==> src/rtl/stopwatch_pkg.sv <==
// Shared types and constants for the stopwatch control block.
package stopwatch_pkg;

  localparam int STATE_W                 = 3;
  localparam int DEBOUNCE_CYCLES_DEFAULT = 1_000_000;

  // Controller states; the encoding is driven straight onto the LEDs.
  typedef enum logic [STATE_W-1:0] {
    ST_IDLE    = 3'd0,
    ST_RUNNING = 3'd1,
    ST_PAUSED  = 3'd2,
    ST_LAP     = 3'd3,
    ST_DONE    = 3'd4
  } state_e;

  // Event ordering: a larger code wins when several events share a cycle
  // (max_reached > clear > start > lap).
  typedef enum logic [2:0] {
    EV_NONE  = 3'd0,
    EV_LAP   = 3'd1,
    EV_START = 3'd2,
    EV_CLEAR = 3'd3,
    EV_MAX   = 3'd4
  } event_e;

  // Select the single highest-ranked event among those applicable this cycle.
  function automatic event_e pick_event(input logic max_req, input logic clr_req,
                                        input logic start_req, input logic lap_req);
    if (max_req)        return EV_MAX;
    else if (clr_req)   return EV_CLEAR;
    else if (start_req) return EV_START;
    else if (lap_req)   return EV_LAP;
    else                return EV_NONE;
  endfunction

endpackage

==> src/rtl/button_debounce.sv <==
// Synchronizer + debouncer for one active-low push button; emits a
// one-cycle press event when the debounced level goes released->pressed.
module button_debounce
  import stopwatch_pkg::*;
#(
  parameter int DEBOUNCE_CYCLES = DEBOUNCE_CYCLES_DEFAULT
) (
  input  logic clk,
  input  logic rst,
  input  logic key_n,
  output logic press
);

  localparam int               CNT_W    = $clog2(DEBOUNCE_CYCLES + 1);
  localparam logic [CNT_W-1:0] CNT_LAST = CNT_W'(DEBOUNCE_CYCLES - 1);
  localparam logic [CNT_W-1:0] CNT_MAX  = CNT_W'(DEBOUNCE_CYCLES);

  logic             sync1;
  logic             sync2;
  logic             level;
  logic             level_d;
  logic [CNT_W-1:0] cnt;

  // Two-flop synchronizer for the asynchronous key input.
  // NOTE: sequential state uses non-blocking (<=) so every flop samples the
  // pre-edge value; blocking here would collapse the two stages into one.
  always_ff @(posedge clk) begin
    if (rst) begin
      sync1 <= 1'b1;
      sync2 <= 1'b1;
    end else begin
      sync1 <= key_n;
      sync2 <= sync1;
    end
  end

  // Count consecutive samples that differ from the accepted level; any
  // return to the accepted level restarts the count.
  always_ff @(posedge clk) begin
    if (rst) begin
      cnt   <= '0;
      level <= 1'b1;
    end else if (sync2 == level) begin
      cnt <= '0;
    end else if (cnt == CNT_LAST) begin
      level <= sync2;
      cnt   <= '0;
    end else if (cnt != CNT_MAX) begin
      cnt <= cnt + CNT_W'(1);
    end
  end

  // Falling edge of the debounced level (released->pressed) gives the event.
  always_ff @(posedge clk) begin
    if (rst) begin
      level_d <= 1'b1;
      press   <= 1'b0;
    end else begin
      level_d <= level;
      press   <= level_d & ~level;
    end
  end

endmodule

==> src/rtl/stopwatch_ctrl.sv <==
// Stopwatch controller: debounces three keys and sequences the time counter
// through idle/running/paused/lap/done with registered control outputs.
module stopwatch_ctrl
  import stopwatch_pkg::*;
#(
  parameter int DEBOUNCE_CYCLES = DEBOUNCE_CYCLES_DEFAULT
) (
  input  logic               clk,
  input  logic               rst,
  input  logic               key_start_n,
  input  logic               key_lap_n,
  input  logic               key_clear_n,
  input  logic               max_reached,
  output logic               count_en,
  output logic               counter_clr,
  output logic               lap_hold,
  output logic [STATE_W-1:0] state_o
);

  logic   start_ev;
  logic   lap_ev;
  logic   clear_ev;
  state_e state_q;
  state_e state_d;
  logic   clr_d;
  event_e ev;

  button_debounce #(.DEBOUNCE_CYCLES(DEBOUNCE_CYCLES)) u_db_start (
    .clk(clk), .rst(rst), .key_n(key_start_n), .press(start_ev)
  );
  button_debounce #(.DEBOUNCE_CYCLES(DEBOUNCE_CYCLES)) u_db_lap (
    .clk(clk), .rst(rst), .key_n(key_lap_n), .press(lap_ev)
  );
  button_debounce #(.DEBOUNCE_CYCLES(DEBOUNCE_CYCLES)) u_db_clear (
    .clk(clk), .rst(rst), .key_n(key_clear_n), .press(clear_ev)
  );

  // Next-state logic: mask events not meaningful in the current state, then
  // act on only the highest-ranked remaining one.
  // NOTE: every signal gets a default first so no path leaves it unassigned,
  // which would otherwise infer a latch.
  always_comb begin
    state_d = state_q;
    clr_d   = 1'b0;
    ev      = EV_NONE;
    case (state_q)
      ST_IDLE: begin
        ev = pick_event(1'b0, clear_ev, start_ev, 1'b0);
        if (ev == EV_START)      state_d = ST_RUNNING;
        else if (ev == EV_CLEAR) clr_d   = 1'b1;
      end
      ST_RUNNING: begin
        ev = pick_event(max_reached, 1'b0, start_ev, lap_ev);
        if (ev == EV_MAX)        state_d = ST_DONE;
        else if (ev == EV_START) state_d = ST_PAUSED;
        else if (ev == EV_LAP)   state_d = ST_LAP;
      end
      ST_LAP: begin
        ev = pick_event(max_reached, 1'b0, start_ev, lap_ev);
        if (ev == EV_MAX)        state_d = ST_DONE;
        else if (ev == EV_START) state_d = ST_PAUSED;
        else if (ev == EV_LAP)   state_d = ST_RUNNING;
      end
      ST_PAUSED: begin
        ev = pick_event(1'b0, clear_ev, start_ev, 1'b0);
        if (ev == EV_CLEAR) begin
          state_d = ST_IDLE;
          clr_d   = 1'b1;
        end else if (ev == EV_START) begin
          state_d = ST_RUNNING;
        end
      end
      ST_DONE: begin
        ev = pick_event(1'b0, clear_ev, 1'b0, 1'b0);
        if (ev == EV_CLEAR) begin
          state_d = ST_IDLE;
          clr_d   = 1'b1;
        end
      end
      default: state_d = ST_IDLE;
    endcase
  end

  // State register with outputs registered from the next state, so they
  // change on the same edge as the state they describe.
  always_ff @(posedge clk) begin
    if (rst) begin
      state_q     <= ST_IDLE;
      count_en    <= 1'b0;
      lap_hold    <= 1'b0;
      counter_clr <= 1'b0;
    end else begin
      state_q     <= state_d;
      count_en    <= (state_d == ST_RUNNING) || (state_d == ST_LAP);
      lap_hold    <= (state_d == ST_LAP);
      counter_clr <= clr_d;
    end
  end

  assign state_o = state_q;

endmodule

==> config.mk <==
export PLATFORM = asap7
export DESIGN_NAME = stopwatch_ctrl
export DESIGN_NICKNAME = d
export VERILOG_FILES = /design/src/rtl/stopwatch_pkg.sv /design/src/rtl/button_debounce.sv /design/src/rtl/stopwatch_ctrl.sv
export SDC_FILE = /design/constraint.sdc
export NUM_CORES = 1
export LEC_CHECK = 0
export ABC_AREA = 1
export BUFFER_PORTS_ARGS = -buffer_cell BUFx2_ASAP7_75t_R
export CAP_MARGIN = 20
export CORE_MARGIN = 0.5
export CORE_UTILIZATION = 55
export CORNER = TC
export CTS_CLUSTER_SIZE = 8
export DETAILED_ROUTE_END_ITERATION = 7
export PLACE_DENSITY = 0.84
export SYNTH_ARGS = -nofsm -noshare
export SYNTH_HDL_FRONTEND = slang
export SYNTH_SLANG_ARGS = --single-unit
==> constraint.sdc <==
# times in ps, capacitances in fF
create_clock -name clk -period 280 [get_ports clk]
set_clock_uncertainty 10 [all_clocks]
set_input_delay 14 -clock clk [delete_from_list [all_inputs] [get_ports clk]]
set_output_delay 14 -clock clk [all_outputs]
set_load 0.5 [all_outputs]
==> impl_metrics.json, run 1 <==
{
  "status": "finished clean",
  "grt_max_degree": 20,
  "final_cell_mix": "DFFHQNx1, NAND2x1, INVx1",
  "cts_inserted_buffers": 9,
  "m2_length_um": 342,
  "cts-root-buf": "BUFx2",
  "synth_top_area_cell": "DFFHQNx1",
  "drv_slew": 0,
  "routed.top_layer": "M5",
  "hold_violations": 0,
  "syn_area_per_cell_um2": 0.126,
  "grt_pass1_wl_um": 1470,
  "clk_pin_slew_ps": 44,
  "antenna_left": 0,
  "end_kind": "flip-flop",
  "synth_warnings": 1,
  "drv_cap": 0,
  "chipHeight_um": 11.4,
  "num_vias": 3796,
  "pin_count": 12,
  "hpwl_um": 620,
  "rows": 38,
  "viasPerCell": 6.13,
  "critical_path_arrival_ps": 315,
  "routed-wl-m4_um": 47,
  "synth_top_area_share_pct": 39.4,
  "core_area_um2": 106,
  "clock-sinks": 80,
  "peakVddDrop_mv": 4.23,
  "start_util_pct": 55.9,
  "slew_headroom_pct": 75.4,
  "grt_pass1_vias": 3652,
  "worst_pin_slew_ps": 78.7,
  "fin_crit_sh_pct": 96.5,
  "ys_seq_area_share_pct": 39.4,
  "wl_per_cell_um": 1.37,
  "drc": 0,
  "drt_wl_total_um": 846,
  "dieArea_um2": 129,
  "drive_above_1_share_pct": 26.7,
  "layout_commonest_cell": "DFFHQNx1",
  "drtIter0Drc": 59,
  "synth_area_leaders": "DFFHQNx1, NAND2x1, NOR2x1, AND3x1, INVx1",
  "finalNonFillerCells": 619,
  "placed_area_um2": 63.5,
  "htree_levels": 3,
  "start_kind": "flip-flop",
  "place_inst": 573,
  "syn-num-nets": 477,
  "firstDrtPassIters": 2,
  "max_freq_mhz": 3700,
  "p_per_area_nw_per_um2": 8760,
  "syn_inst": 471,
  "fin_crit_ps": 270,
  "gp_congestion": 0.525,
  "cts_tree": "built",
  "ys_ff_latch": 80,
  "cp_max_fo": 11,
  "crit_type": "flip-flop to flip-flop",
  "setup_tns_ps": 0,
  "io_buffers": 11,
  "syn_area_um2": 59.2,
  "grt_overflow": 0,
  "p_leak_nw": 62.6,
  "synth_cell_types": 32,
  "gr-usage-all-layers_pct": 8.77,
  "antenna_cells": 0,
  "synthToLayoutAreaGrowth_pct": 15.4,
  "cp.required_ps": 325,
  "grt_setup_unrepaired": "true",
  "die_x_um": 11.4,
  "worstHoldPathType": "input pin to flip-flop",
  "setup_violations": 0,
  "clk_latency_ps": 70,
  "cts_buffer_depth": 2,
  "design_area_um2": 68.3,
  "wl_m3_um": 439,
  "fin_nets": 544
}
==> worst paths after layout <==
check                         from          endpoint  slack, ps  cells after the start
hold reg to reg   u_db_start.sync1  u_db_start.sync2         31                      1
setup / recovery   u_db_lap.cnt[0]  u_db_lap.cnt[17]         10                      8
setup reg to reg   u_db_lap.cnt[0]  u_db_lap.cnt[17]         10                      8
hold / removal                 rst    u_db_lap.level         15                      6
==> power breakdown <==
part	internal (mW)	switching [mW]
clock network	0.114	0.130
logic	0.00820	0.00837
registers	0.336	0.00115
total	0.458	0.140
==> flip-flops by register name, indices dropped and copies added, names as in the netlist, 2 cells and up <==
register and flops:
u_db_clear.cnt 20, u_db_lap.cnt 20, u_db_start.cnt 20, state_o 2
==> critical path, stage by stage (launching register included) <==
cell and delay [ps]:
DFFHQNx1 70, NOR2x2 20, NAND2x2 17, NOR2x2 17, NAND2x2 20, NOR2x1 22, AOI21x1 25, BUFx6f 28
AND3x1 25
==> through the flow <==
| step | hold slack (ps) | util [%] | total power [mW] | worst slack, ps |
|---|---|---|---|---|
| final | 14.8 | 64.5 | 0.598 | 9.88 |
| after floorplan | 14.1 | - | 0.362 | -0.555 |
| after detailed placement | 30.9 | 60.0 | 0.364 | -1.40 |
| after global routing | 10.7 | 64.5 | 0.612 | -2.69 |
| after CTS | 0.179 | 63.4 | 0.600 | 0.904 |
| after global placement | 30.9 | 60.0 | 0.364 | 3.55 |
==> per-layer routing <==
metal,vias to the layer above,GRT usage [%]
M3,133,18.4
M7,-,0
M4,16,1.76
M1,1632,-
M6,0,0
M5,0,3.07
M2,2015,19.3
==> cell usage after synthesis <==
library cell	count
DFFHQNx1	80
NAND2x1	76
INVx1	67
NOR2x1	55
AND3x1	44
AND2x2	18
AOI21x1	17
AND4x1	13
AO21x1	11
NAND3x1	11
OAI21x1	10
AND3x4	8
OR2x2	8
XOR2x2	8
OR3x1	7
NAND2x2	4
NOR2x2	4
OA21x2	4
OR4x1	4
AND3x2	3
BUFx2	3
INVx2	3
BUFx3	2
BUFx6f	2
OR5x1	2
AO32x1	1
INVx3	1
NAND3x2	1
NOR3x1	1
NOR3x2	1
OA211x2	1
XNOR2x2	1
==> area by class of cell <==
type / instances / area (µm²)
flip-flops and latches: 80 / 23.3
multi-input cells: 313 / 32.1
repair buffers: 63 / 5.19
well taps: 76 / 2.22
fillers: 494 / 37.6
inverters: 71 / 3.18
clock inverters: 5 / 0.714
clock buffers: 11 / 1.53
==> kinds of logic after synthesis <==
family / Yosys count / synth area share (%)
buffers and inverters: 78 / 6.53
AND/OR/NAND/NOR: 260 / 43.6
AO/OA/AOI/OAI: 44 / 8.03
XOR/XNOR: 9 / 2.44
flip-flops: 80 / 39.4
==> what timing repair did <==
action | in CTS | in global routing
pin swaps | 0 | 1
hold endpoints to repair | 19 | 1
setup endpoints to repair | 2 | 22
hold buffers | 18 | 1
gates resized for setup | 0 | 2
setup buffers | 1 | 10
Power figures use the tool's default switching activity.
==> run 2: changes to the inputs <==
CORE_UTILIZATION = 35   (was 55)
PLACE_DENSITY = 0.61   (was 0.84)
==> run 2 against run 1 <==
Effect of this change: register-to-register slack gained 2 ps; largest power group unchanged; non-clock buffer count down 11; setup slack gained 1.8 ps; highest routed layer unchanged; fmax grew 0.68%; total power up 0.57%; utilization shrank 24 points; combinational power shrank 9%; sequential cell count unchanged; die area grew 52%; global-route usage is 3.2 points lower; cell area is 0.70% lower.
==> impl_metrics.json, run 2 (synthesized netlist as in run 1, its figures left out) <==
{
  "status": "finished clean",
  "crit_type": "flip-flop to flip-flop",
  "max_freq_mhz": 3730,
  "drt_wl_total_um": 824,
  "peakVddDrop_mv": 2.39,
  "p_per_area_nw_per_um2": 8870,
  "synthToLayoutAreaGrowth_pct": 14.6,
  "start_kind": "flip-flop",
  "viasPerCell": 5.75,
  "holdPathEnd": "count_en",
  "die_x_um": 14.0,
  "setup_tns_ps": 0,
  "fin_total_pwr_mw": 0.602,
  "layout_commonest_cell": "DFFHQNx1",
  "worst_pin_slew_ps": 78.9,
  "rows": 48,
  "gr-usage-all-layers_pct": 5.62,
  "final_cell_mix": "DFFHQNx1, NAND2x1, INVx1",
  "hp-start": "max_reached",
  "end_kind": "flip-flop",
  "clk_pin_slew_ps": 25,
  "fill_cells": 828,
  "cts_buffer_depth": 2,
  "setup_violations": 0,
  "critPathBufInv": 1,
  "clk_latency_ps": 65,
  "critical_path_arrival_ps": 318,
  "grt_use_m3_pct": 11.1,
  "wl_per_cell_um": 1.31,
  "slowest_stage": "DFFHQNx1",
  "reg_top3": "u_db_clear.cnt: 20 flops, u_db_lap.cnt: 20 flops, u_db_start.cnt: 20 flops",
  "fin_nets": 533,
  "drc": 0,
  "clock-sinks": 80,
  "drive_above_1_share_pct": 25.2,
  "cp.required_ps": 329,
  "hold_violations": 0,
  "crit_chain": "NOR2x2, NAND3x2, NOR3x2, NAND2x1, BUFx3, OA21x2, NOR2x1",
  "worstHoldPathType": "input pin to flip-flop",
  "cts_tree": "built",
  "cpPeakStageDelay_ps": 70,
  "cts-root-buf": "BUFx4",
  "firstDrtPassIters": 2,
  "hpwl_um": 623,
  "use_m2_pct": 12.7,
  "chipHeight_um": 14.0,
  "drv_slew": 0,
  "start_util_pct": 35.2,
  "reg2reg_depth": 7,
  "hold_depth": 6,
  "reg2reg_slack_ps": 12,
  "grt_pass1_wl_um": 1450,
  "wl_m3_um": 404,
  "fin_crit_sh_pct": 95.8,
  "gp_congestion": 0.528,
  "dieArea_um2": 196,
  "grt_max_degree": 20,
  "grt_pass1_vias": 3453,
  "fin_crit_ps": 268,
  "antenna_left": 0,
  "drtIter0Drc": 38,
  "routed-wl-m4_um": 37,
  "slew_headroom_pct": 75.3,
  "grt_setup_unrepaired": "true",
  "grt.busiest_layer": "M2",
  "grt_overflow": 0,
  "htree_levels": 3,
  "cp_max_fo": 6,
  "core_area_um2": 168,
  "p_leak_nw": 61.2,
  "num_vias": 3611,
  "globalRoutem4Util_pct": 2.16,
  "cts_inserted_buffers": 9,
  "regToRegEndpoint": "u_db_clear.cnt[18]",
  "m2_length_um": 369,
  "r2r-start": "u_db_clear.cnt[0]",
  "drv_cap": 0,
  "antenna_cells": 0,
  "io_buffers": 11,
  "pin_count": 12,
  "critPathTopFamily": "simple AND/OR/NAND/NOR gates"
}
run 2: cell count changes in the layout (fill, tap and decap cells not counted), sizes merged:
cell / change
BUF: -9
CKINVDC: -1
INV: -1
run 2: layer usage:
metal / up-vias / part of all wire [%]
M7: - / 0
M1: 1610 / -
M6: 0 / 0
M3: 67 / 49
M4: 11 / 4.5
M5: 0 / 1.6
M2: 1923 / 45
run 2: worst max-delay path by stage:
stage | startpoint | endpoint | slack, ps | depth (start not counted)
after floorplan | u_db_clear.cnt[2] | u_db_clear.cnt[14] | -0.6 | 7
after global placement | u_db_lap.cnt[0] | u_db_lap.cnt[10] | 11 | 8
after detailed placement | u_db_clear.cnt[0] | u_db_clear.cnt[17] | 7 | 7
after CTS | u_db_clear.cnt[0] | u_db_clear.cnt[18] | 6 | 7
after global routing | u_db_lap.cnt[1] | u_db_lap.cnt[10] | -0.3 | 8
final | u_db_clear.cnt[0] | u_db_clear.cnt[18] | 12 | 7
run 2: power by group:
group / leakage, nW / total [mW] / internal (mW) / switching [mW]
Combinational: 41.0 / 0.0151 / 0.00717 / 0.00785
Clock: 2.70 / 0.248 / 0.131 / 0.118
Sequential: 17.5 / 0.338 / 0.337 / 0.00119
Total: 61.2 / 0.602 / 0.475 / 0.127
run 2: worst reg2reg max path: stages, from the launching register on:
cell and delay [ps]:
DFFHQNx1 70, NOR2x2 30, NAND3x2 35, NOR3x2 30
NAND2x1 28, BUFx3 28, OA21x2 25, NOR2x1 9
run 2: repair_timing:
action,in CTS,in global routing
endpoints found under the setup margin,0,11
hold buffers,14,0
setup buffers,0,9
hold endpoints to repair,17,0
resized for setup,0,3
run 2: through the flow:
step / instance area, µm² / hold slack (ps) / worst slack, ps / std cells / util (%)
finish: 67.8 / 7.42 / 11.7 / 628 / 40.4
global route: 67.8 / 3.78 / -0.281 / 628 / 40.4
CTS: 66.8 / 4.71 / 6.15 / 619 / 39.8
detailed placement: 63.7 / 30.7 / 6.71 / 589 / 37.9
global placement: 63.7 / 30.6 / 10.9 / 589 / 37.9
floorplan: 59.2 / 14.1 / -0.555 / 471 / -
run 2: cell type report:
cell class | instances | area, µm² | area share (%)
multi-input combinational | 313 | 32.1 | 47.4
sequential | 80 | 23.3 | 34.4
timing repair buffer | 52 | 4.30 | 6.35
inverter | 71 | 3.19 | 4.71
tap | 96 | 2.80 | 4.13
clock buffer | 13 | 1.84 | 2.71
clock inverter | 3 | 0.219 | 0.323
